This design was run with a modified .lib file in place of the original IHP SG13G2 PDK's. Gate delays, capacitances and power were changed (see the excerpt below), so these are not the results of the original IHP SG13G2. The PDK's .lef, .gds and wire RC files are unchanged.

## src/rtl/hdmi_pkg.sv

```systemverilog
// hdmi_pkg: shared data island state encoding, timing lengths and subpacket type
package hdmi_pkg;
  typedef enum logic [2:0] {IDLE, PREAMBLE, LEAD_GUARD, PACKET, TRAIL_GUARD} di_state_t;
  localparam int DI_PREAMBLE_LEN = 8;
  localparam int DI_GUARD_LEN = 2;
  localparam int DI_PACKET_LEN = 32;
  typedef logic [3:0][55:0] subpacket_t;
endpackage

```

## src/rtl/data_island_scheduler_if.sv

```systemverilog
// data_island_scheduler_if: packet source handshake (valid/ready, 24-bit header, 4x56 subpackets)
//   master: packet source drives pkt_valid/pkt_header/pkt_sub, receives pkt_ready
//   slave:  scheduler samples the packet, drives the one-cycle pkt_ready accept strobe
interface data_island_scheduler_if;
  import hdmi_pkg::*;
  logic pkt_valid;
  logic [23:0] pkt_header;
  subpacket_t pkt_sub;
  logic pkt_ready;
  modport master(output pkt_valid, pkt_header, pkt_sub, input pkt_ready);
  modport slave(input pkt_valid, pkt_header, pkt_sub, output pkt_ready);
endinterface

```

## src/rtl/data_island_scheduler.sv

```systemverilog
// data_island_scheduler: places HDMI data islands (preamble, guard, 32-cycle packets, guard) in horizontal blanking
//   clk_pixel/rst_n: pixel clock, synchronous active-low reset
//   cx: pixel X; pkt: packet source handshake (slave side)
//   data_island_period/counter/header/sub: packet slot, slot position and latched packet for the assembler
//   di_preamble/di_guard: TMDS channel mux flags
module data_island_scheduler
  import hdmi_pkg::*;
#(
  parameter int BIT_WIDTH = 10,
  parameter int SCREEN_WIDTH = 640,
  parameter int FRAME_WIDTH = 800,
  parameter int CTRL_MIN = 4,
  parameter int VIDEO_RESERVE = 22,
  parameter int MAX_PACKETS = 18
) (
  input  logic                  clk_pixel,
  input  logic                  rst_n,
  input  logic [BIT_WIDTH-1:0]  cx,
  data_island_scheduler_if.slave pkt,
  output logic                  data_island_period,
  output logic [4:0]            counter,
  output logic [23:0]           header,
  output subpacket_t            sub,
  output logic                  di_preamble,
  output logic                  di_guard
);
  localparam int DI_START = SCREEN_WIDTH + CTRL_MIN;
  localparam int LIMIT = FRAME_WIDTH - 1 - VIDEO_RESERVE;
  localparam int NW = $clog2(MAX_PACKETS + 1);
  localparam logic [4:0] LAST = 5'(DI_PACKET_LEN - 1);
  di_state_t state_q, state_d;
  logic [2:0] phase_q, phase_d;
  logic [4:0] counter_q, counter_d;
  logic [NW-1:0] pkt_num_q, pkt_num_d;
  logic line_done_q, line_done_d;
  logic ready_q, ready_d;
  logic [23:0] header_q;
  subpacket_t sub_q;
  logic dip_q, pre_q, guard_q;
  logic room;
  // ready is registered, so the continue decision is taken one cycle early (counter 30, cx one less)
  assign room = 32'(cx) + 32'd35 <= 32'(LIMIT);
  always_comb begin
    state_d = state_q;
    phase_d = phase_q - 3'd1;
    counter_d = counter_q;
    pkt_num_d = ready_q ? pkt_num_q + NW'(1) : pkt_num_q;
    line_done_d = line_done_q && cx != '0;
    case (state_q)
      IDLE: if (cx == BIT_WIDTH'(DI_START) && pkt.pkt_valid && !line_done_q) begin
        state_d = PREAMBLE;
        phase_d = 3'(DI_PREAMBLE_LEN - 1);
        pkt_num_d = '0;
        line_done_d = 1'b1;
      end
      PREAMBLE: if (phase_q == '0) begin
        state_d = LEAD_GUARD;
        phase_d = 3'(DI_GUARD_LEN - 1);
      end
      LEAD_GUARD: if (phase_q == '0) begin
        state_d = ready_q ? PACKET : TRAIL_GUARD;
        phase_d = 3'(DI_GUARD_LEN - 1);
        counter_d = '0;
      end
      PACKET: begin
        counter_d = counter_q + 5'd1;
        if (counter_q == LAST && !ready_q) begin
          state_d = TRAIL_GUARD;
          phase_d = 3'(DI_GUARD_LEN - 1);
        end
      end
      TRAIL_GUARD: if (phase_q == '0) state_d = IDLE;
      default: state_d = IDLE;
    endcase
    // an unexpected line wrap abandons the island
    if (cx == '0 && state_q != IDLE) state_d = IDLE;
    ready_d = pkt.pkt_valid && ((state_d == LEAD_GUARD && phase_d == '0) ||
              (state_d == PACKET && counter_d == LAST && pkt_num_d < NW'(MAX_PACKETS) && room));
  end
  always_ff @(posedge clk_pixel) begin
    if (!rst_n) begin
      state_q <= IDLE;
      phase_q <= '0;
      counter_q <= '0;
      pkt_num_q <= '0;
      line_done_q <= 1'b0;
      ready_q <= 1'b0;
      header_q <= '0;
      sub_q <= '0;
      dip_q <= 1'b0;
      pre_q <= 1'b0;
      guard_q <= 1'b0;
    end else begin
      state_q <= state_d;
      phase_q <= phase_d;
      counter_q <= counter_d;
      pkt_num_q <= pkt_num_d;
      line_done_q <= line_done_d;
      ready_q <= ready_d;
      header_q <= ready_q ? pkt.pkt_header : header_q;
      sub_q <= ready_q ? pkt.pkt_sub : sub_q;
      dip_q <= state_d == PACKET;
      pre_q <= state_d == PREAMBLE;
      guard_q <= state_d == LEAD_GUARD || state_d == TRAIL_GUARD;
    end
  end
  assign pkt.pkt_ready = ready_q;
  assign data_island_period = dip_q;
  assign counter = counter_q;
  assign header = header_q;
  assign sub = sub_q;
  assign di_preamble = pre_q;
  assign di_guard = guard_q;
endmodule
```

## src/flat_wrapper.sv

```systemverilog
// flat-port wrapper written by rule: the top's interface ports become plain ports
module data_island_scheduler_flat import hdmi_pkg::*;
#(
  parameter int BIT_WIDTH = 10,
  parameter int SCREEN_WIDTH = 640,
  parameter int FRAME_WIDTH = 800,
  parameter int CTRL_MIN = 4,
  parameter int VIDEO_RESERVE = 22,
  parameter int MAX_PACKETS = 18
)
  (clk_pixel, rst_n, cx, data_island_period, counter, header, sub, di_preamble, di_guard, pkt_pkt_valid, pkt_pkt_header, pkt_pkt_sub, pkt_pkt_ready);
  data_island_scheduler_if pkt_i ();
  input  logic clk_pixel;
  input  logic rst_n;
  input  logic [BIT_WIDTH-1:0] cx;
  output logic data_island_period;
  output logic [4:0] counter;
  output logic [23:0] header;
  output subpacket_t sub;
  output logic di_preamble;
  output logic di_guard;
  input wire logic [$bits(pkt_i.pkt_valid)-1:0] pkt_pkt_valid;
  input wire logic [$bits(pkt_i.pkt_header)-1:0] pkt_pkt_header;
  input wire logic [$bits(pkt_i.pkt_sub)-1:0] pkt_pkt_sub;
  output wire logic [$bits(pkt_i.pkt_ready)-1:0] pkt_pkt_ready;
  assign pkt_i.pkt_valid = pkt_pkt_valid;
  assign pkt_i.pkt_header = pkt_pkt_header;
  assign pkt_i.pkt_sub = pkt_pkt_sub;
  assign pkt_pkt_ready = pkt_i.pkt_ready;
  data_island_scheduler #(.BIT_WIDTH(BIT_WIDTH), .SCREEN_WIDTH(SCREEN_WIDTH), .FRAME_WIDTH(FRAME_WIDTH), .CTRL_MIN(CTRL_MIN), .VIDEO_RESERVE(VIDEO_RESERVE), .MAX_PACKETS(MAX_PACKETS)) u_core (.clk_pixel(clk_pixel), .rst_n(rst_n), .cx(cx), .pkt(pkt_i), .data_island_period(data_island_period), .counter(counter), .header(header), .sub(sub), .di_preamble(di_preamble), .di_guard(di_guard));
endmodule
```

## config.mk

```make
export PLATFORM = ihp-sg13g2
export DESIGN_NAME = data_island_scheduler_flat
export DESIGN_NICKNAME = d
export VERILOG_FILES = /design/src/rtl/hdmi_pkg.sv /design/src/rtl/data_island_scheduler_if.sv /design/src/rtl/data_island_scheduler.sv /design/src/flat_wrapper.sv
export SDC_FILE = /design/constraint.sdc
export NUM_CORES = 1
export LEC_CHECK = 0
export ABC_AREA = 1
export BUFFER_PORTS_ARGS = -buffer_cell sg13g2_buf_4
export CORE_ASPECT_RATIO = 0.75
export CORE_MARGIN = 20
export CORE_UTILIZATION = 45
export CTS_BUF_LIST = sg13g2_buf_2
export CTS_CLUSTER_SIZE = 4
export DETAILED_ROUTE_END_ITERATION = 8
export HOLD_SLACK_MARGIN = 0.05
export LIB_FILES = /design/modified/sg13g2_stdcell_typ_1p20V_25C.lib
export PLACE_DENSITY_LB_ADDON = 0.08
export SLEW_MARGIN = 20
export SYNTH_ARGS = -nofsm -noshare
export SYNTH_HDL_FRONTEND = slang
export SYNTH_SLANG_ARGS = --single-unit
```

## constraint.sdc

```tcl
create_clock -name clk_pixel -period 0.8 [get_ports clk_pixel]
set_input_delay 0.16 -clock clk_pixel [delete_from_list [all_inputs] [get_ports clk_pixel]]
set_output_delay 0.16 -clock clk_pixel [all_outputs]
set_load 0.02 [all_outputs]
```

## ihp-sg13g2_excerpts/config.mk

```make
# From ihp-sg13g2/config.mk (excerpt)
# The design's config.mk overrides what is set with ?=.
export DONT_USE_CELLS += \
sg13g2_lgcp_1 \
sg13g2_sighold \
sg13g2_slgcp_1 \
sg13g2_dfrbp_2
export IO_PLACER_V ?= Metal2
export IO_PLACER_H ?= Metal3
export MIN_ROUTING_LAYER    ?= Metal2
export MAX_ROUTING_LAYER    ?= Metal5
```

## ihp-sg13g2_excerpts/tech.lef

```lef
# From ihp-sg13g2/lef/sg13g2_tech.lef (excerpt)
LAYER Metal1
  TYPE ROUTING ;
  DIRECTION HORIZONTAL ;
  PITCH 0.42 ;
  WIDTH 0.16 ;
END Metal1
LAYER Metal2
  TYPE ROUTING ;
  DIRECTION VERTICAL ;
  PITCH 0.48 ;
  WIDTH 0.20 ;
END Metal2
LAYER Metal3
  TYPE ROUTING ;
  DIRECTION HORIZONTAL ;
  PITCH 0.42 ;
  WIDTH 0.20 ;
END Metal3
LAYER Metal4
  TYPE ROUTING ;
  DIRECTION VERTICAL ;
  PITCH 0.48 ;
  WIDTH 0.20 ;
END Metal4
LAYER Metal5
  TYPE ROUTING ;
  DIRECTION HORIZONTAL ;
  PITCH 0.42 ;
  WIDTH 0.20 ;
END Metal5
# From ihp-sg13g2/lef/sg13g2_stdcell.lef (excerpt)
SITE CoreSite
  CLASS CORE ;
  SIZE 0.48 BY 3.78 ;
END CoreSite
```

## ihp-sg13g2_excerpts/setRC.tcl

```tcl
# From ihp-sg13g2/setRC.tcl (excerpt)
# kohm/um and pF/um, for estimates until the routed wires are extracted.
set_layer_rc -layer Metal2 -resistance 2.53519E-03 -capacitance 1.69121E-04
set_layer_rc -layer Metal3 -resistance 1.54329E-03 -capacitance 1.82832E-04
set_layer_rc -layer Metal4 -resistance 6.31424E-04 -capacitance 1.66454E-04
set_layer_rc -layer Metal5 -resistance 6.84051E-04 -capacitance 8.57431E-05
set_wire_rc -signal -resistance 2.07259E-03 -capacitance 1.73072E-04
set_wire_rc -clock -resistance 2.48603E-03 -capacitance 1.44812E-04
```

## ihp-sg13g2_excerpts/modified/cells.lib

```liberty
/* Modified .lib (not the original IHP SG13G2 values) */
/* An excerpt, not the whole library; the values are the modified ones that the flow read. It holds,
   for a selection of cell families, the type with the most total area after synthesis (run 1). Some
   cells of the worst setup path after synthesis (run 1) are included. Some of that path's arcs have
   their delay table, with only the index points near the path's slews and loads. The other tables
   are samples, cut to their first index points. Everything else is left out. */
/* /design/modified/sg13g2_stdcell_typ_1p20V_25C.lib (modified) */
library (sg13g2_stdcell_typ_1p20V_25C) {
  delay_model : table_lookup;
  capacitive_load_unit (1,pf);
  leakage_power_unit : "1pW";
  time_unit : "1ns";
  voltage_unit : "1V";
  nom_voltage : 1.2;
  power_lut_template (POWER_7x7ds1) {
    variable_1 : input_transition_time;
    variable_2 : total_output_net_capacitance;
  }
  lu_table_template (TIMING_DELAY_7x7ds1) {
    variable_1 : input_net_transition;
    variable_2 : total_output_net_capacitance;
  }
  power_lut_template (passive_POWER_7x1ds1) {
    variable_1 : input_transition_time;
  }
  cell (sg13g2_a21oi_1) {
    area : 9.072;
    cell_leakage_power : 132.793;
    pin (Y) {
      direction : "output";
      function : "!((A1*A2)+B1)";
      internal_power () {
        related_pin : "B1";
        rise_power (POWER_7x7ds1) {
          index_1 ("0.0186, 0.0966, 0.174");
          index_2 ("0.001, 0.0234, 0.039");
          values ( \
            "0.00257959, 0.00309428, 0.0030468", \
            "0.00251122, 0.00280801, 0.00286326", \
            "0.00268836, 0.00271996, 0.0027884" \
          );
        }
      }
    }
    pin (A1) {
      direction : "input";
      capacitance : 0.00277281;
      rise_capacitance : 0.00274705;
      fall_capacitance : 0.00279857;
    }
    pin (A2) {
      direction : "input";
      capacitance : 0.00280553;
      rise_capacitance : 0.00284815;
      fall_capacitance : 0.00276291;
    }
    pin (B1) {
      direction : "input";
      capacitance : 0.00264803;
      rise_capacitance : 0.0027129;
      fall_capacitance : 0.00258317;
    }
  }
  cell (sg13g2_a21oi_2) {
    area : 14.5152;
    pin (Y) {
      direction : "output";
      function : "!((A1*A2)+B1)";
      timing () {
        related_pin : "A1";
        timing_sense : negative_unate;
        timing_type : combinational;
        cell_rise (TIMING_DELAY_7x7ds1) {
          index_1 ("0.0186, 0.0966, 0.174");
          index_2 ("0.001, 0.0468");
          values ( \
            "0.0221984, 0.0928304", \
            "0.0349949, 0.109664", \
            "0.0417246, 0.123771" \
          );
        }
      }
    }
    pin (A1) {
      direction : "input";
      capacitance : 0.005348;
      rise_capacitance : 0.00529746;
      fall_capacitance : 0.00539852;
    }
    pin (A2) {
      direction : "input";
      capacitance : 0.00559386;
      rise_capacitance : 0.00567765;
      fall_capacitance : 0.00551006;
    }
    pin (B1) {
      direction : "input";
      capacitance : 0.0051889;
      rise_capacitance : 0.00531912;
      fall_capacitance : 0.00505868;
    }
  }
  cell (sg13g2_and3_1) {
    area : 12.7008;
    cell_leakage_power : 196.527;
    pin (X) {
      direction : "output";
      function : "(A*B*C)";
      timing () {
        related_pin : "A";
        timing_sense : positive_unate;
        timing_type : combinational;
        cell_rise (TIMING_DELAY_7x7ds1) {
          index_1 ("0.0186, 0.0966, 0.174");
          index_2 ("0.001, 0.0234");
          values ( \
            "0.0638293, 0.117511", \
            "0.086407, 0.140451", \
            "0.102843, 0.157976" \
          );
        }
      }
    }
    pin (A) {
      direction : "input";
      capacitance : 0.00205393;
      rise_capacitance : 0.00204817;
      fall_capacitance : 0.00205969;
    }
    pin (B) {
      direction : "input";
      capacitance : 0.00203667;
      rise_capacitance : 0.00207079;
      fall_capacitance : 0.00200255;
    }
    pin (C) {
      direction : "input";
      capacitance : 0.00204321;
      rise_capacitance : 0.00208705;
      fall_capacitance : 0.00199936;
    }
  }
  cell (sg13g2_buf_1) {
    area : 7.2576;
    cell_leakage_power : 87.1504;
    pin (X) {
      direction : "output";
      function : "A";
      timing () {
        related_pin : "A";
        timing_sense : positive_unate;
        timing_type : combinational;
        cell_rise (TIMING_DELAY_7x7ds1) {
          index_1 ("0.0186, 0.0966, 0.174");
          index_2 ("0.001, 0.0234");
          values ( \
            "0.0298205, 0.069189", \
            "0.0497846, 0.0895368", \
            "0.0622728, 0.102467" \
          );
        }
      }
    }
    pin (A) {
      direction : "input";
      capacitance : 0.00194652;
      rise_capacitance : 0.00197175;
      fall_capacitance : 0.00192128;
    }
  }
  cell (sg13g2_dfrbpq_1) {
    area : 48.9888;
    cell_leakage_power : 668.776;
    pin (Q) {
      direction : "output";
      function : "IQ";
      timing () {
        related_pin : "CLK";
        timing_sense : non_unate;
        timing_type : rising_edge;
        cell_rise (TIMING_DELAY_7x7ds1) {
          index_1 ("0.0186, 0.0966");
          index_2 ("0.0234, 0.039");
          values ( \
            "0.128502, 0.153626", \
            "0.150627, 0.175818" \
          );
        }
      }
    }
    pin (CLK) {
      direction : "input";
      capacitance : 0.00271429;
      rise_capacitance : 0.00290996;
      fall_capacitance : 0.002486;
      internal_power () {
        rise_power (passive_POWER_7x1ds1) {
          index_1 ("0.0186, 0.0966");
          values ( \
            "0.013698, 0.013219" \
          );
        }
      }
    }
    pin (D) {
      direction : "input";
      capacitance : 0.00139123;
      rise_capacitance : 0.00138134;
      fall_capacitance : 0.00140113;
    }
    pin (RESET_B) {
      direction : "input";
      capacitance : 0.00498493;
      rise_capacitance : 0.00499466;
      fall_capacitance : 0.00497681;
    }
    ff (IQ,IQN) {
      clear : "RESET_B'";
      clocked_on : "CLK";
      next_state : "D";
    }
  }
  cell (sg13g2_inv_1) {
    area : 5.4432;
    cell_leakage_power : 75.6038;
    pin (Y) {
      direction : "output";
      function : "!(A)";
      timing () {
        related_pin : "A";
        timing_sense : negative_unate;
        timing_type : combinational;
        cell_rise (TIMING_DELAY_7x7ds1) {
          index_1 ("0.0186, 0.0966");
          index_2 ("0.001, 0.0234");
          values ( \
            "0.0133671, 0.055183", \
            "0.0258917, 0.0827964" \
          );
        }
      }
    }
    pin (A) {
      direction : "input";
      capacitance : 0.00275275;
      rise_capacitance : 0.00280243;
      fall_capacitance : 0.00270308;
    }
  }
  cell (sg13g2_nand2_1) {
    area : 7.2576;
    cell_leakage_power : 111.306;
    pin (Y) {
      direction : "output";
      function : "!(A*B)";
    }
    pin (A) {
      direction : "input";
      capacitance : 0.0023376;
      rise_capacitance : 0.00237139;
      fall_capacitance : 0.00230382;
    }
    pin (B) {
      direction : "input";
      capacitance : 0.00241228;
      rise_capacitance : 0.00250778;
      fall_capacitance : 0.00231676;
    }
  }
  cell (sg13g2_nand2_2) {
    area : 10.8864;
    pin (Y) {
      direction : "output";
      function : "!(A*B)";
      timing () {
        related_pin : "A";
        timing_sense : negative_unate;
        timing_type : combinational;
        cell_fall (TIMING_DELAY_7x7ds1) {
          index_1 ("0.0186, 0.0966, 0.174");
          index_2 ("0.001, 0.0468");
          values ( \
            "0.0185985, 0.0860863", \
            "0.032605, 0.113823", \
            "0.0405078, 0.137915" \
          );
        }
      }
    }
    pin (A) {
      direction : "input";
      capacitance : 0.00452921;
      rise_capacitance : 0.00460422;
      fall_capacitance : 0.00445421;
    }
    pin (B) {
      direction : "input";
      capacitance : 0.00462764;
      rise_capacitance : 0.00482137;
      fall_capacitance : 0.0044339;
    }
  }
  cell (sg13g2_nand3_1) {
    area : 9.072;
    pin (Y) {
      direction : "output";
      function : "!(A*B*C)";
      timing () {
        related_pin : "C";
        timing_sense : negative_unate;
        timing_type : combinational;
        cell_fall (TIMING_DELAY_7x7ds1) {
          index_1 ("0.0186, 0.0966");
          index_2 ("0.001, 0.0234");
          values ( \
            "0.0382912, 0.128984", \
            "0.0555382, 0.149921" \
          );
        }
      }
    }
    pin (A) {
      direction : "input";
      capacitance : 0.00233261;
      rise_capacitance : 0.00236175;
      fall_capacitance : 0.00230348;
    }
    pin (B) {
      direction : "input";
      capacitance : 0.00243769;
      rise_capacitance : 0.00252308;
      fall_capacitance : 0.0023523;
    }
    pin (C) {
      direction : "input";
      capacitance : 0.00241313;
      rise_capacitance : 0.0025112;
      fall_capacitance : 0.00231505;
    }
  }
  cell (sg13g2_nor2_1) {
    area : 7.2576;
    cell_leakage_power : 82.0943;
    pin (Y) {
      direction : "output";
      function : "!(A+B)";
      timing () {
        related_pin : "A";
        timing_sense : negative_unate;
        timing_type : combinational;
        cell_rise (TIMING_DELAY_7x7ds1) {
          index_1 ("0.0186, 0.0966");
          index_2 ("0.001, 0.0234");
          values ( \
            "0.0419479, 0.172917", \
            "0.0656106, 0.20404" \
          );
        }
      }
    }
    pin (A) {
      direction : "input";
      capacitance : 0.00209807;
      rise_capacitance : 0.0020784;
      fall_capacitance : 0.00211773;
    }
    pin (B) {
      direction : "input";
      capacitance : 0.00201415;
      rise_capacitance : 0.00206501;
      fall_capacitance : 0.00196328;
    }
  }
  cell (sg13g2_o21ai_1) {
    area : 9.072;
    cell_leakage_power : 92.4472;
    pin (Y) {
      direction : "output";
      function : "!((A1+A2)*B1)";
      timing () {
        related_pin : "A1";
        timing_sense : negative_unate;
        timing_type : combinational;
        cell_rise (TIMING_DELAY_7x7ds1) {
          index_1 ("0.0186, 0.0966, 0.174");
          index_2 ("0.001, 0.0234, 0.039");
          values ( \
            "0.0481259, 0.161011, 0.238308", \
            "0.0686508, 0.184343, 0.261844", \
            "0.0819965, 0.204311, 0.282095" \
          );
        }
      }
      internal_power () {
        related_pin : "B1";
        rise_power (POWER_7x7ds1) {
          index_1 ("0.0186, 0.0966");
          index_2 ("0.001, 0.0234");
          values ( \
            "0.00291718, 0.00380181", \
            "0.002653, 0.00339524" \
          );
        }
      }
    }
    pin (A1) {
      direction : "input";
      capacitance : 0.00296696;
      rise_capacitance : 0.00304848;
      fall_capacitance : 0.00288545;
    }
    pin (A2) {
      direction : "input";
      capacitance : 0.00293973;
      rise_capacitance : 0.00310424;
      fall_capacitance : 0.00277522;
    }
    pin (B1) {
      direction : "input";
      capacitance : 0.00282447;
      rise_capacitance : 0.00290367;
      fall_capacitance : 0.00274528;
    }
  }
  cell (sg13g2_or2_1) {
    area : 9.072;
    cell_leakage_power : 110.299;
    pin (X) {
      direction : "output";
      function : "(A+B)";
      timing () {
        related_pin : "A";
        timing_sense : positive_unate;
        timing_type : combinational;
        cell_rise (TIMING_DELAY_7x7ds1) {
          index_1 ("0.0186, 0.0966");
          index_2 ("0.001, 0.0234");
          values ( \
            "0.03382, 0.0734046", \
            "0.0561182, 0.0960168" \
          );
        }
      }
    }
    pin (A) {
      direction : "input";
      capacitance : 0.00175281;
      rise_capacitance : 0.0017461;
      fall_capacitance : 0.00175951;
    }
    pin (B) {
      direction : "input";
      capacitance : 0.00163096;
      rise_capacitance : 0.00166776;
      fall_capacitance : 0.00159414;
    }
  }
  cell (sg13g2_tiehi) {
    area : 7.2576;
    cell_leakage_power : 58.0661;
    pin (L_HI) {
      direction : "output";
      function : "1";
    }
  }
  cell (sg13g2_xnor2_1) {
    area : 14.5152;
    cell_leakage_power : 185.029;
    pin (Y) {
      direction : "output";
      function : "!(A^B)";
      timing () {
        related_pin : "A";
        timing_sense : non_unate;
        timing_type : combinational;
        cell_rise (TIMING_DELAY_7x7ds1) {
          index_1 ("0.0186, 0.0966");
          index_2 ("0.001, 0.0234");
          values ( \
            "0.0467806, 0.160317", \
            "0.0704665, 0.187981" \
          );
        }
      }
    }
    pin (A) {
      direction : "input";
      capacitance : 0.00556557;
      rise_capacitance : 0.00559843;
      fall_capacitance : 0.00553271;
    }
    pin (B) {
      direction : "input";
      capacitance : 0.00503743;
      rise_capacitance : 0.00505851;
      fall_capacitance : 0.00501634;
    }
  }
}
```

(results with the modified .lib)
# == After elaboration in Yosys (flattened, before gate mapping) ==
# Cells that the tools add are included.
# totals
reg_bits,269
latchBits,0
ram_bits,0
mem_bits_ro,0
input_bits,261
word_cells,71
memories,0
# classes
add_sub_neg,4
n_mul,0
div_mod_pow,0
magnitude_cmp,2
n_eq_ne,11
n_shift,0
n_mux,19
bitwise,0
n_reduce_logical,21
# op_table
cell,n
$le A32 B10 Y1 const B,1
$mux W3,10
$mux W5,4
$pmux W3 S5,1
$eq A3 B2 Y1 const B,4
$add A10 B6 Y11 const B,1
$add A5 B1 Y5 const B,2
$eq A10 B10 Y1 const B,1
$eq A5 B5 Y1 const B,2
$logic_and A1 B1 Y1,10
$logic_not A10 Y1,1
$pmux W5 S2,1
$reduce_bool A10 Y1,1
$logic_not A3 Y1,3
$pmux W3 S3,1
$eq A3 B1 Y1 const B,2
$eq A3 B3 Y1 const B,2
$lt A5 B5 Y1 const B,1
$reduce_bool A3 Y1,1
$sub A3 B1 Y3 const B,1
$logic_not A1 Y1,2
$logic_or A1 B1 Y1,2
$mux W1,2
$reduce_or A2 Y1,1

# == Longest topological paths before layout ==
# Gate-level depths: netlist (run 1).
# depth
word_depth,12
mapped_depth,12

# == Worst setup path after synthesis (run 1) ==
# Ideal clock, no wire load.
# synth_timing
kind,register to register
from,register u_core.counter_q[2] (netlist: u_core.counter[2])
to,register u_core.ready_q (netlist: u_core.pkt.pkt_ready)
setup_ns,0.067
t_arrival_ns,0.539
required_ns,0.733
setup_slack_ns,0.195
path_stages_with_launch,11
n_path_buf,0
synth_period_minus_slack_ns,0.605
cell_sequence,dfrbpq_1 > nand3_1 > inv_1 > nand4_1 > nand2_2 > nand2_2 > a21oi_2 > nand2_2 > inv_2 > nand2_2 > a21oi_2
# synth_between
elab_chain_len,11
elab_cells_between_ends,20
classes_between,add/sub (1); eq/ne (4); mux (7); reduce/logical (8)
# synth_lines
element,line,text
"start, declared",data_island_scheduler.sv:33,"logic [4:0] counter_q, counter_d;"
"start signal, assigned",data_island_scheduler.sv:96,counter_q <= counter_d;
$eq A5 B5 Y1,data_island_scheduler.sv:67,if (counter_q == LAST && !ready_q) begin
$logic_and A1 B1 Y1,data_island_scheduler.sv:67,
$mux W3,data_island_scheduler.sv:67,
$pmux W3 S5,data_island_scheduler.sv:49,case (state_q)
$mux W3,data_island_scheduler.sv:76,if (cx == '0 && state_q != IDLE) state_d = IDLE;
$eq A3 B2 Y1,data_island_scheduler.sv:78,(state_d == PACKET && counter_d == LAST && pkt_num_d < NW'(MAX_PACKETS) && room));
$logic_and A1 B1 Y1 (3 in series),data_island_scheduler.sv:78,
$logic_or A1 B1 Y1 (*),data_island_scheduler.sv:77,ready_d = pkt.pkt_valid && ((state_d == LEAD_GUARD && phase_d == '0) ||
$logic_and A1 B1 Y1 (*),data_island_scheduler.sv:77,
"end signal, assigned",data_island_scheduler.sv:99,ready_q <= ready_d;
"end, declared",data_island_scheduler.sv:36,"logic ready_q, ready_d;"
# Every way passes the cells marked *; elsewhere a longest branch is shown, timed or not.
# A chain may end at the register's enable or synchronous reset.

# == The excerpt's cells in the synthesized netlist (run 1) ==
# synth_cells_by_type
cell,n,total_area_um2
dfrbpq_1,269,13178.0
a21oi_1,269,2440.4
o21ai_1,254,2304.3
inv_1,284,1545.9
buf_1,83,602.4
nand2_1,41,297.6
nand3_1,20,181.4
nor2_1,17,123.4
nand2_2,6,65.3
a21oi_2,4,58.1
xnor2_1,1,14.5
and3_1,1,12.7
or2_1,1,9.1
tiehi,1,7.3
types not in the excerpt (9),30,304.8
all cells,1281,21145.0

# == Worst setup path after synthesis (run 1), arc by arc ==
# Ideal clock, no wire load.
# synth_launch
kind,register to register
launch_clk_at_ns,0.0000
# synth_arcs
cell,pins,edge_in_out,input_transition_ns,output_load_pF,arc_delay_ns,out_arrival_ns
dfrbpq_1,CLK->Q,rise->rise,0.0000,0.0332,0.1390,0.1390
nand3_1,C->Y,rise->fall,0.0826,0.0078,0.0810,0.2200
inv_1,A->Y,fall->rise,0.0642,0.0024,0.0237,0.2437
nand4_1,A->Y,rise->fall,0.0179,0.0118,0.0957,0.3394
nand2_2,A->Y,fall->rise,0.1107,0.0143,0.0456,0.3850
nand2_2,A->Y,rise->fall,0.0371,0.0054,0.0287,0.4138
a21oi_2,A1->Y,fall->rise,0.0234,0.0067,0.0318,0.4455
nand2_2,A->Y,rise->fall,0.0292,0.0054,0.0271,0.4726
inv_2,A->Y,fall->rise,0.0205,0.0048,0.0155,0.4881
nand2_2,B->Y,rise->fall,0.0116,0.0054,0.0274,0.5155
a21oi_2,A1->Y,fall->rise,0.0201,0.0014,0.0230,0.5385
# synth_capture
t_arrival_ns,0.5385
required_ns,0.7334
setup_slack_ns,0.1948

(results with the modified .lib)
==> results of run 1 <==
sequential cells by signal, indices dropped and copies added (netlist names):
| register | flops |
|---|---|
| u_core.sub | 224 |
| u_core.header | 24 |
| u_core.counter | 5 |
| u_core.pkt_num_q | 5 |
| u_core.phase_q | 3 |
| u_core.state_q | 3 |
| u_core.data_island_period | 1 |
| u_core.di_guard | 1 |
| u_core.di_preamble | 1 |
| u_core.line_done_q | 1 |
| u_core.pkt.pkt_ready | 1 |
path summary, 6_finish.rpt:
check,end,slack (ns),depth (start not counted)
min reg2reg,u_core.line_done_q,0.18,2
min,u_core.line_done_q,0.12,5
max,u_core.sub[98],0.1,6
max reg2reg,u_core.sub[98],0.1,6
layer usage:
layer	vias up	GRT usage, %
Metal1	6427	-
Metal2	5909	33.3
Metal3	333	19.6
Metal4	6	0.559
Metal5	-	0
power by group:
| group | total (mW) | switching (mW) | internal (mW) |
|---|---|---|---|
| clock network | 7.69 | 3.38 | 4.31 |
| registers | 22.9 | 0.0515 | 22.8 |
| logic | 3.66 | 1.00 | 2.66 |
cells by family (layout without fill, tap and decap cells):
logic type	count (synthesis)	count (layout)	synth area share, %
flops	269	269	62.3
xor+xnor	1	1	0.0686
other cells	1	269	0.0343
buf+inv	378	1310	10.7
compound gates	529	529	22.8
simple gates	103	103	4.08
cells in the mapped netlist:
cell               n
sg13g2_nand2_1    41
sg13g2_inv_1     284
sg13g2_nand4_1     3
sg13g2_buf_1      83
sg13g2_a21oi_1   269
sg13g2_dfrbpq_1  269
sg13g2_nor2_1     17
sg13g2_nand2b_1    7
sg13g2_o21ai_1   254
sg13g2_a21o_1      2
sg13g2_and2_1      1
sg13g2_and3_1      1
sg13g2_buf_4       3
sg13g2_buf_2       3
sg13g2_inv_2       5
sg13g2_nand2_2     6
sg13g2_xnor2_1     1
sg13g2_nand3b_1    1
sg13g2_or2_1       1
sg13g2_tiehi       1
sg13g2_nor2_2      5
sg13g2_nand3_1    20
sg13g2_a21oi_2     4
layout by cell type, fill, tap and decap left out:
cell                  netlist  routed
sg13g2_nor2_2               5       5
sg13g2_buf_2                3     105
sg13g2_nand2_1             41      41
sg13g2_dfrbpq_1           269     269
sg13g2_nand4_1              3       3
sg13g2_tiehi                1     269
sg13g2_nand3b_1             1       1
sg13g2_a21oi_2              4       4
sg13g2_inv_1              284     297
sg13g2_buf_1               83     135
sg13g2_dlygate4sd3_1        0     250
sg13g2_nand2b_1             7       7
sg13g2_nand3_1             20      20
sg13g2_nor2_1              17      17
sg13g2_and3_1               1       1
sg13g2_xnor2_1              1       1
sg13g2_o21ai_1            254     254
sg13g2_and2_1               1       1
sg13g2_nand2_2              6       6
sg13g2_a21oi_1            269     269
sg13g2_or2_1                1       1
sg13g2_a21o_1               2       2
sg13g2_buf_4                3     517
sg13g2_inv_2                5       6
worst max-delay path, delay by kind of cell (launching register included):
family | cells | cell delay, ns
buffers and inverters | 4 | 0.39
flip-flops | 1 | 0.13
AO/OA/AOI/OAI | 2 | 0.12
layout make-up:
cell class              instances  share of cell area, %
tie cells                     269                   5.42
repair buffers                910                   35.1
flip-flops and latches        269                   36.6
inverters                     289                   4.39
clock inverters                14                  0.217
clock buffers                  97                   2.44
multi-input cells             633                   15.8
what timing repair did:
item                                   CTS  global route
endpoints found under the hold margin  250             0
setup endpoints to repair                0            13
resized for setup                        0             1
hold buffers                           250             0
==> summary.md, run 1 <==
| Metric | Value |
|---|---|
| Routed length on Metal2 | `between 30000 and 40000 um` |
| Max-slew violation total from the final report | `0` |
| Most frequent CP cell | `sg13g2_buf_1` |
| Maximum clock insertion buffer count | `3` |
| Type of the most critical hold path | `input pin to register` |
| Critical Path Sink Type | `register` |
| Warning count from the yosys run | `1` |
| Area of all placed cells without fillers | `around 0.036 mm2` |
| Worst Setup Path Type | `register to register` |
| RSZ-0062 raised after global routing | `no` |
| Startpoint of the most critical hold path | `cx[6]` |
| Clock skew | `0.0165 ns` |
| CP required | `between 0.9 and 1 ns` |
| Worst vdd rail ir drop | `34.5 mV` |
| CTS HTree Levels | `4` |
| Number of CTS-inserted buffers | `slightly below 90` |
| Source of the critical timing path | `u_core.pkt.pkt_ready` |
| Die extent in y | `between 200 and 250 um` |
| Final critical-path share of the clock period | `88.0%` |
| Worst slack at placement | `between 0.05 and 0.06 ns` |
| Clock tree from TritonCTS | `built` |
| Total negative setup slack | `0 ns` |
| Endpoints failing hold | `0` |
| Final hold slack | `about 0.12 ns` |
| Fill cells | `1739` |
| DRT Wirelength | `between 60000 and 70000 um` |
| Top Metal Used | `Metal5` |
| Area of the mapped netlist | `0.0211 mm2` |
| Least setup slack across all paths after layout | `0.0959 ns` |
| Nets | `between 2000 and 3000` |
| Per-cell via count in the routed design | `just over 5` |
| Worst slew slack as a fraction of its limit | `94.5%` |
| Leading area contributor after synthesis | `sg13g2_dfrbpq_1` |
| Final cell count without fillers | `between 2000 and 2500` |
| Cell with the largest stage delay on the worst path | `sg13g2_dfrbpq_1` |
| Floorplan row count | `between 40 and 50` |
| Synthesis-stage register bit count | `between 200 and 300` |
| Antenna Violating Nets Remaining | `0` |
| Initial Utilization | `46.6%` |
| Leftover overflow at the end of global routing | `0` |
| Setup-failing EPs final | `0` |
| Routed wirelength normalized by instance count | `27.0 um` |
| Metal3 wire length | `approximately 28000 um` |
| Overall fraction of global-route tracks in use | `13.0%` |
| Number of diodes added for antenna fixing | `0` |
| Routed wl Metal4 | `around 2400 um` |
| Final critical-path required period | `0.704 ns` |
| First-pass iteration count of the detailed router | `4` |
| Syn avg cell area | `about 17 um2` |
| CP Data Arrival Time | `0.88 ns` |
| Number of antenna violations at the first check in global routing | `1` |
| # IOs | `between 500 and 600` |
| Post-Syn Instances | `1281` |
| Maximum clock frequency | `roughly 1400 MHz` |
| Cell Pwr Density | `approximately 950 mW/mm2` |
| Largest net degree at the start of global routing | `17` |
| Via count of the routed design | `12700` |
| Transition time at the pin with the least slew margin | `roughly 0.14 ns` |
| Failing checks | `max-fanout violations` |
| Post-synth top area share | `just over 60%` |
| Static leakage power | `just over 900 nW` |
| Cells along the critical path | `buf_2 -> buf_1 -> buf_1 -> buf_1 -> o21ai_1 -> a21oi_1` |
| Drt first-iter violations | `703` |
| Total placed instance area | `between 0.03 and 0.04 mm2` |
| Seq. cell area | `between 0.01 and 0.015 mm2` |
| Final weighted congestion of routability-driven global placement | `about 0.63` |
| Placed wire-length estimate | `48800 um` |
| Pins over their fanout limit | `1` |
| Buffers inserted during post-CTS setup optimization | `0` |
| Utilization of the core after routing | `just under 80%` |
| Startpoint type of the worst setup path | `register` |
| Placeable core area | `about 0.045 mm2` |
| DRC violations left | `0` |
| Wire length of the first global-routing pass | `between 90000 and 100000 um` |
| Die footprint | `0.0661 mm2` |
| Clock slew seen by the registers of the worst setup and hold paths | `~0.030 ns` |
| Fraction of final layout cells sized beyond drive strength 1 | `between 20% and 30%` |
| Number of different library cells in the post-synthesis netlist | `23` |
| Crit path max fanout | `8` |
| Overall Power | `approximately 34 mW` |
| Dominant cells by area after synthesis | `sg13g2_dfrbpq_1, sg13g2_a21oi_1, sg13g2_o21ai_1` |
| Maximum cell stage delay along the critical path | `0.13 ns` |
| Die extent in x | `between 200 and 300 um` |
| Area grow syn2layout | `70.3%` |
| Number of well-tap cells placed | `0` |
| Worst-skew pair later-pin latency | `0.27 ns` |
| Vias in the first global route | `~13000` |
| Multi-input logic area | `around 0.0057 mm2` |
| Buffers on Ports | `517` |
| Instance count after placement with tap cells included | `2120` |
| R2r startpoint | `u_core.pkt.pkt_ready` |
| Count of maximum capacitance violations | `0` |
| Cell chosen for the clock root | `sg13g2_buf_2` |
| CTS sink count | `about 270` |
| Run status | `complete, but fails checks` |
| Sequential fraction of the synthesis area | `between 60% and 70%` |
No activity file was read; power rests on OpenSTA's default activity.
==> inputs of run 2 (changes only) <==
Settings changed: CTS_BUF_LIST sg13g2_buf_2 to unset, HOLD_SLACK_MARGIN 0.05 to unset.
(results with the modified .lib)
==> run 2 against run 1 <==
The run still ends with max-fanout violations unresolved; sequential power barely moved; die area unchanged; sequential share of layout area rose by 0.67 points; clock skew down 0.012 ns; critical path depth unchanged; power is 81% higher; cell count decreased by 11%; critical path type unchanged; global-route usage decreased by 1.4 points; fmax decreased by 1.4%; first-iteration DRC count down 36%; non-clock buffer count shrank 250; cell area is 1.8% lower.
==> summary.md, run 2 (same netlist as run 1, synthesis figures left out) <==
| Metric | Value |
|---|---|
| Crit path max fanout | `8 (unchanged)` |
| Die footprint | `0.0661 mm2 (unchanged)` |
| Per-cell via count in the routed design | `4.99 (was 5.11)` |
| Worst-skew pair later-pin latency | `0.21 ns (was 0.27 ns)` |
| Maximum clock insertion buffer count | `3 (unchanged)` |
| Via count of the routed design | `11100 (was 12700)` |
| CP required | `0.93 ns (was 0.98 ns)` |
| Number of antenna violations at the first check in global routing | `0 (was 1)` |
| GR Metal2 Demand/Resource | `28.1% (was 33.3%)` |
| Drt first-iter violations | `447 (was 703)` |
| Clock tree from TritonCTS | `built (unchanged)` |
| Final critical-path share of the clock period | `89.3% (was 88.0%)` |
| Endpoints failing hold | `0 (unchanged)` |
| Kind of cell adding the most delay to the critical path | `buffers and inverters (unchanged)` |
| DRC violations left | `0 (unchanged)` |
| Placeable core area | `0.0454 mm2 (unchanged)` |
| Cell chosen for the clock root | `sg13g2_buf_8 (was sg13g2_buf_2)` |
| Worst Hold Path Cells | `3 (was 5)` |
| Register-to-Register Path Depth | `6 (unchanged)` |
| Number of flip-flops in the largest register | `224 (unchanged)` |
| Commonest non-fill, non-tap cells in the layout | `sg13g2_buf_4, sg13g2_inv_1, sg13g2_a21oi_1, sg13g2_dfrbpq_1, sg13g2_tiehi (unchanged)` |
| Commonest non-fill, non-tap cell in the layout | `sg13g2_buf_4 (unchanged)` |
| Overall fraction of global-route tracks in use | `11.6% (was 13.0%)` |
| DRT Wirelength | `59400 um (was 67100 um)` |
| Placed wire-length estimate | `48800 um (unchanged)` |
| CP Data Arrival Time | `0.85 ns (was 0.88 ns)` |
| Clock skew | `0.00493 ns (was 0.0165 ns)` |
| Number of diodes added for antenna fixing | `0 (unchanged)` |
| Fill cells | `1820 (was 1739)` |
| Worst Setup Path Type | `register to register (unchanged)` |
| Buffers on Ports | `517 (unchanged)` |
| Clock slew seen by the registers of the worst setup and hold paths | `0.01 ns (was 0.03 ns)` |
| Hold_buf cts | `0 (was 250)` |
| Cell with the largest stage delay on the worst path | `sg13g2_dfrbpq_1 (unchanged)` |
| First-pass iteration count of the detailed router | `4 (unchanged)` |
| Metal4 capacity usage during global routing | `0.237% (was 0.559%)` |
| Antenna Violating Nets Remaining | `0 (unchanged)` |
| Setup-failing EPs final | `0 (unchanged)` |
| Buffers and inverters on the worst path | `4 (unchanged)` |
| Most frequent CP cell | `sg13g2_buf_1 (unchanged)` |
| Worst slew slack as a fraction of its limit | `94.4% (was 94.5%)` |
| Final weighted congestion of routability-driven global placement | `0.626 (unchanged)` |
| Area grow syn2layout | `67.2% (was 70.3%)` |
| Wire length of the first global-routing pass | `86400 um (was 97600 um)` |
| Metal3 usage | `19.0% (was 19.6%)` |
| Max-slew violation total from the final report | `0 (unchanged)` |
| Vias in the first global route | `11700 (was 13100)` |
| Multi-input logic area | `0.00570 mm2 (unchanged)` |
| Worst vdd rail ir drop | `26.3 mV (was 34.5 mV)` |
| Nets | `2468 (was 2721)` |
| Startpoint of the most critical hold path | `pkt_pkt_header[3] (was cx[6])` |
| Total negative setup slack | `0 ns (unchanged)` |
| Fraction of final layout cells sized beyond drive strength 1 | `28.9% (was 25.9%)` |
| Final hold slack | `0.0462 ns (was 0.119 ns)` |
| Pins over their fanout limit | `1 (unchanged)` |
| CTS sink count | `269 (unchanged)` |
| Cell Pwr Density | `1750 mW/mm2 (was 950 mW/mm2)` |
| Largest net degree at the start of global routing | `17 (unchanged)` |
| CTS-repair resized insts | `0 (unchanged)` |
| Maximum cell stage delay along the critical path | `0.12 ns (was 0.13 ns)` |
| Source of the critical timing path | `u_core.pkt.pkt_ready (unchanged)` |
| Die extent in y | `228 um (unchanged)` |
| Endpoint of the worst-slack reg-to-reg timing path | `u_core.sub[36] (was u_core.sub[98])` |
| R2r startpoint | `u_core.pkt.pkt_ready (unchanged)` |
| RSZ-0062 raised after global routing | `no (unchanged)` |
| Initial Utilization | `46.6% (unchanged)` |
| Final critical-path required period | `0.714 ns (was 0.704 ns)` |
| Number of CTS-inserted buffers | `85 (was 88)` |
| Type of the most critical hold path | `input pin to register (unchanged)` |
| Failing checks | `max-fanout violations (unchanged)` |
| Count of maximum capacitance violations | `0 (unchanged)` |
| Seq. cell area | `0.0132 mm2 (unchanged)` |
| Number of well-tap cells placed | `0 (unchanged)` |
| Static leakage power | `956 nW (was 908 nW)` |
| Run status | `complete, but fails checks (unchanged)` |
| Cells along the critical path | `buf_1 -> buf_1 -> buf_1 -> buf_1 -> o21ai_1 -> a21oi_1 (was buf_2 -> buf_1 -> buf_1 -> buf_1 -> o21ai_1 -> a21oi_1)` |
| Maximum clock frequency | `1400 MHz (was 1420 MHz)` |
| Routing layer with the top usage in global route | `Metal2 (unchanged)` |
| Floorplan row count | `48 (unchanged)` |
| CTS HTree Levels | `4 (unchanged)` |
| Buffers inserted during post-CTS setup optimization | `0 (unchanged)` |
| Critical Path Sink Type | `register (unchanged)` |
| Routed wirelength normalized by instance count | `26.8 um (was 27.0 um)` |
| Leftover overflow at the end of global routing | `0 (unchanged)` |
| Setup slack on the worst flop-to-flop path | `0.09 ns (was 0.1 ns)` |
| Worst hold endpoint | `u_core.header[3] (was u_core.line_done_q)` |
| Transition time at the pin with the least slew margin | `0.141 ns (was 0.139 ns)` |
| # IOs | `518 (unchanged)` |
| Startpoint type of the worst setup path | `register (unchanged)` |
| Die extent in x | `290 um (unchanged)` |
==> run 2: cell types whose count changed in the layout (fill, tap and decap cells not counted), sizes merged <==
| cell | delta |
|---|---|
| dlygate4sd3 | -250 |
| inv | -12 |
==> run 2: worst max-delay path by stage <==
stage	to	cells past startpoint
after floorplan	u_core.pkt.pkt_ready	10
after global placement	u_core.pkt.pkt_ready	10
after detailed placement	u_core.pkt.pkt_ready	10
after CTS	u_core.sub[36]	6
after global routing	u_core.sub[32]	6
final	u_core.sub[36]	6
==> run 2: worst min-delay path, cell delays in order <==
cell	delay, ns
sg13g2_buf_4	0.03
sg13g2_inv_1	0.02
sg13g2_a21oi_1	0.02
==> run 2: where the power goes <==
group          switching (mW)  internal, mW
logic                   0.795          1.49
clock network            5.40          31.1
registers              0.0530          22.9
==> run 2: routing by layer <==
layer | vias up | wire, um
Metal3 | 150 | 26500
Metal4 | 4 | 951
Metal2 | 4974 | 31700
Metal1 | 5934 | -
Metal5 | - | 198
==> run 2: area by class of cell <==
| cell class | instances | share of cell area, % |
|---|---|---|
| Sequential cell | 269 | 37.3 |
| Timing Repair Buffer | 660 | 24.2 |
| Multi-Input combinational cell | 633 | 16.1 |
| Clock buffer | 97 | 12.4 |
| Tie cell | 269 | 5.52 |
| Inverter | 289 | 4.47 |
| Clock inverter | 2 | 0.0359 |
==> run 2: through the flow <==
step | setup WS, ns | std cells | utilization [%] | area [um2] | power [mW]
2_1_floorplan | 0.195 | 1549 | - | 23100 | 23.8
3_3_place_gp | 0.0895 | 2120 | 68.3 | 31000 | 25.3
3_5_place_dp | 0.0591 | 2120 | 68.3 | 31000 | 25.3
4_1_cts | 0.0868 | 2219 | 77.9 | 35400 | 61.8
5_1_grt | 0.00818 | 2219 | 77.9 | 35400 | 62.7
6_report | 0.0857 | 2219 | 77.9 | 35400 | 61.7
==> inputs of run 3 (changes only) <==
Settings changed: ABC_AREA 1 to unset.
Clock period 0.8 ns to 0.9 ns, I/O delays scaled along.
(results with the modified .lib)
==> run 3 against run 2 <==
The flow still finishes with violations (max-fanout violations); clock skew about the same; routed wire length up 1.9%; register-to-register slack better by 0.02 ns; die area up 1.1%; synthesized cell count down 4.2%; sequential power down 12%; worst setup slack better by 0.017 ns; non-clock buffer count up 6; utilization down 1.6 points; critical endpoint is now pkt_pkt_ready.
==> summary.md, run 3 <==
| Metric | Value |
|---|---|
| Cells along the critical path | `buf_1 -> buf_2 -> buf_1 -> buf_4 (was buf_1 -> buf_1 -> buf_1 -> buf_1 -> o21ai_1 -> a21oi_1)` |
| Final critical-path required period | `0.797 ns` |
| Leftover overflow at the end of global routing | `0 (unchanged)` |
| Post-Syn Instances | `1227 (was 1281)` |
| Vias in the first global route | `11800 (was 11700)` |
| Final weighted congestion of routability-driven global placement | `0.619 (was 0.626)` |
| CTS sink count | `269 (unchanged)` |
| Sequential fraction of the synthesis area | `61.5% (was 62.3%)` |
| Worst vdd rail ir drop | `29.9 mV (was 26.3 mV)` |
| Utilization of the core after routing | `76.3% (was 77.9%)` |
| CTS HTree Levels | `4 (unchanged)` |
| Number of diodes added for antenna fixing | `0 (unchanged)` |
| Maximum clock insertion buffer count | `3 (unchanged)` |
| Cell chosen for the clock root | `sg13g2_buf_8 (unchanged)` |
| Wire length of the first global-routing pass | `86900 um (was 86400 um)` |
| Setup slack on the worst flop-to-flop path | `0.11 ns (was 0.09 ns)` |
| Number of different library cells in the post-synthesis netlist | `32 (was 23)` |
| Commonest non-fill, non-tap cells in the layout | `sg13g2_buf_4, sg13g2_tiehi, sg13g2_dfrbpq_1 (was sg13g2_buf_4, sg13g2_inv_1, sg13g2_a21oi_1, sg13g2_dfrbpq_1, sg13g2_tiehi)` |
| Buffers and inverters on the worst path | `4 (unchanged)` |
| Area of the mapped netlist | `0.0214 mm2 (was 0.0211 mm2)` |
| Hold_buf cts | `0 (unchanged)` |
| Placeable core area | `0.0466 mm2 (was 0.0454 mm2)` |
| Kind of cell adding the most delay to the critical path | `buffers and inverters (unchanged)` |
| First-pass iteration count of the detailed router | `5 (was 4)` |
| CP Data Arrival Time | `0.62 ns (was 0.85 ns)` |
| # IOs | `518 (unchanged)` |
| Setup-failing EPs final | `0 (unchanged)` |
| Via count of the routed design | `11100 (about the same)` |
| Clock tree from TritonCTS | `built (unchanged)` |
| Final critical-path share of the clock period | `88.6%` |
| DRT Wirelength | `60500 um (was 59400 um)` |
| Largest net degree at the start of global routing | `17 (unchanged)` |
| Per-cell via count in the routed design | `5.13 (was 4.99)` |
| Most instantiated flip-flop cell in the synthesis netlist | `sg13g2_dfrbpq_1 (unchanged)` |
| Die footprint | `0.0668 mm2 (was 0.0661 mm2)` |
| Maximum clock frequency | `1250 MHz` |
| R2r startpoint | `u_core.phase_q[0] (was u_core.pkt.pkt_ready)` |
| Startpoint type of the worst setup path | `register (unchanged)` |
| Number of CTS-inserted buffers | `85 (unchanged)` |
| Most common library cells after synthesis | `sg13g2_dfrbpq_1, sg13g2_nand2_1, sg13g2_a21oi_1 (was sg13g2_inv_1, sg13g2_a21oi_1, sg13g2_dfrbpq_1)` |
| Dominant cells by area after synthesis | `sg13g2_dfrbpq_1, sg13g2_a21oi_1, sg13g2_nand2b_1 (was sg13g2_dfrbpq_1, sg13g2_a21oi_1, sg13g2_o21ai_1)` |
| Die extent in y | `229 um (was 228 um)` |
| Crit path max fanout | `7 (was 8)` |
| Count of maximum capacitance violations | `0 (unchanged)` |
| Number of flip-flops in the largest register | `224 (unchanged)` |
| Commonest non-fill, non-tap cell in the layout | `sg13g2_buf_4 (unchanged)` |
| Transition time at the pin with the least slew margin | `0.193 ns (was 0.141 ns)` |
| Worst-skew pair later-pin latency | `0.21 ns (about the same)` |
| Most numerous cell in the Yosys netlist | `sg13g2_dfrbpq_1 (was sg13g2_inv_1)` |
| Max-slew violation total from the final report | `0 (unchanged)` |
| Maximum cell stage delay along the critical path | `0.13 ns (was 0.12 ns)` |
| Failing checks | `max-fanout violations (unchanged)` |
| Type of the most critical hold path | `input pin to register (unchanged)` |
| Worst hold endpoint | `u_core.pkt.pkt_ready (was u_core.header[3])` |
| Pins over their fanout limit | `1 (unchanged)` |
| Cell Pwr Density | `1520 mW/mm2 (was 1750 mW/mm2)` |
| Area grow syn2layout | `65.9% (was 67.2%)` |
| Startpoint of the most critical hold path | `pkt_pkt_valid (was pkt_pkt_header[3])` |
| Post-synth top area share | `61.5% (was 62.3%)` |
| Floorplan row count | `49 (was 48)` |
| Endpoint of the worst-slack reg-to-reg timing path | `u_core.data_island_period (was u_core.sub[36])` |
| Most frequent CP cell | `sg13g2_buf_1 (unchanged)` |
| Endpoints failing hold | `0 (unchanged)` |
| Number of well-tap cells placed | `0 (unchanged)` |
| Worst slack at placement | `0.0253 ns (was 0.0591 ns)` |
| RSZ-0062 raised after global routing | `no (unchanged)` |
| Static leakage power | `1020 nW (was 956 nW)` |
| Total negative setup slack | `0 ns (unchanged)` |
| Clock slew seen by the registers of the worst setup and hold paths | `0.01 ns (about the same)` |
| Syn avg cell area | `17.5 um2 (was 16.5 um2)` |
| Cell with the largest stage delay on the worst path | `sg13g2_dfrbpq_2 (was sg13g2_dfrbpq_1)` |
| Overall fraction of global-route tracks in use | `11.6% (about the same)` |
| Register-to-Register Path Depth | `5 (was 6)` |
| DRC violations left | `0 (unchanged)` |
| Run status | `complete, but fails checks (unchanged)` |
| CP required | `0.72 ns (was 0.93 ns)` |
| Routed wirelength normalized by instance count | `28.0 um (was 26.8 um)` |
| Initial Utilization | `46.0% (was 46.6%)` |
| Buffers on Ports | `517 (unchanged)` |
| Worst Setup Path Type | `register to output pin (was register to register)` |
| Die extent in x | `292 um (was 290 um)` |
| Leading area contributor after synthesis | `sg13g2_dfrbpq_1 (unchanged)` |
| Antenna Violating Nets Remaining | `0 (unchanged)` |
| Critical Path Sink Type | `output pin (was register)` |
| Warning count from the yosys run | `1 (unchanged)` |
| Worst slew slack as a fraction of its limit | `92.3% (was 94.4%)` |
| Worst Hold Path Cells | `3 (unchanged)` |
| Drt first-iter violations | `585 (was 447)` |
| Synthesis-stage register bit count | `269 (unchanged)` |
| Nets | `2409 (was 2468)` |
| Clock skew | `0.00447 ns (was 0.00493 ns)` |
| Fraction of final layout cells sized beyond drive strength 1 | `29.0% (was 28.9%)` |
| Number of antenna violations at the first check in global routing | `0 (unchanged)` |
| Least setup slack across all paths after layout | `0.103 ns (was 0.0857 ns)` |
| Buffers inserted during post-CTS setup optimization | `0 (unchanged)` |
| Placed wire-length estimate | `49300 um (was 48800 um)` |
## run 3: report_power, final
part | switching [mW] | total (mW) | internal, mW
Sequential | 0.00879 | 20.2 | 20.2
Clock | 4.84 | 32.5 | 27.6
Combinational | 0.371 | 1.39 | 1.02
Total | 5.22 | 54.1 | 48.8
## run 3: cell type report
type                            instances  area (um2)
Clock inverter                          2        12.7
Sequential cell                       269       13200
Multi-Input combinational cell        853        7410
Inverter                                4        21.8
Timing Repair Buffer                  666        8590
Fill cell                            1914       11000
Clock buffer                           97        4380
Tie cell                              269        1950
## run 3: repair_timing
item,CTS,global route
gates cloned,0,0
pin swaps,0,0
resized for setup,1,1
setup endpoints to repair,1,1
## run 3: layer usage
metal	up-vias	part of all wire (%)	GRT usage (%)	routed length, um
Metal5	-	0.086	0	52
Metal4	10	2.5	0.236	1540
Metal3	178	44	18.6	26700
Metal2	5071	53	28.5	32200
Metal1	5812	-	-	-
## run 3: cells by family (layout without fill, tap and decap cells)
logic type | after synthesis | count (layout) | synth area share, %
AO/OA/AOI/OAI | 276 | 276 | 11.8
XOR/XNOR | 6 | 6 | 0.407
buffers and inverters | 104 | 769 | 3.85
flip-flops | 269 | 269 | 61.5
multiplexers | 1 | 1 | 0.0932
other | 1 | 269 | 0.0339
AND/OR/NAND/NOR | 570 | 570 | 22.3
## run 3: worst max path at each step
stage	startpoint	endpoint	slack, ns	cells after the start
2_1_floorplan	cx[3]	u_core.di_preamble	0.14	7
3_3_place_gp	cx[3]	u_core.pkt.pkt_ready	0.05	8
3_5_place_dp	cx[3]	u_core.pkt.pkt_ready	0.03	8
4_1_cts	u_core.pkt.pkt_ready	pkt_pkt_ready	0.03	4
5_1_grt	u_core.pkt.pkt_ready	pkt_pkt_ready	0.02	4
6_report	u_core.pkt.pkt_ready	pkt_pkt_ready	0.10	4
## run 3: through the flow
step / cells / area, um2 / hold WS [ns] / power, mW
2_1_floorplan: 1495 / 23400 / 0.160 / 20.6
3_3_place_gp: 2061 / 31200 / 0.160 / 21.6
3_5_place_dp: 2061 / 31200 / 0.161 / 21.6
4_1_cts: 2160 / 35500 / 0.0340 / 54.1
5_1_grt: 2160 / 35500 / 0.0342 / 54.8
6_report: 2160 / 35500 / 0.0596 / 54.1
## run 3: worst reg2reg max path: cells and delay by family (launching register included)
| kind | cells | stage delay [ns] |
|---|---|---|
| DFF | 1 | 0.12 |
| and+or+nand+nor | 5 | 0.60 |
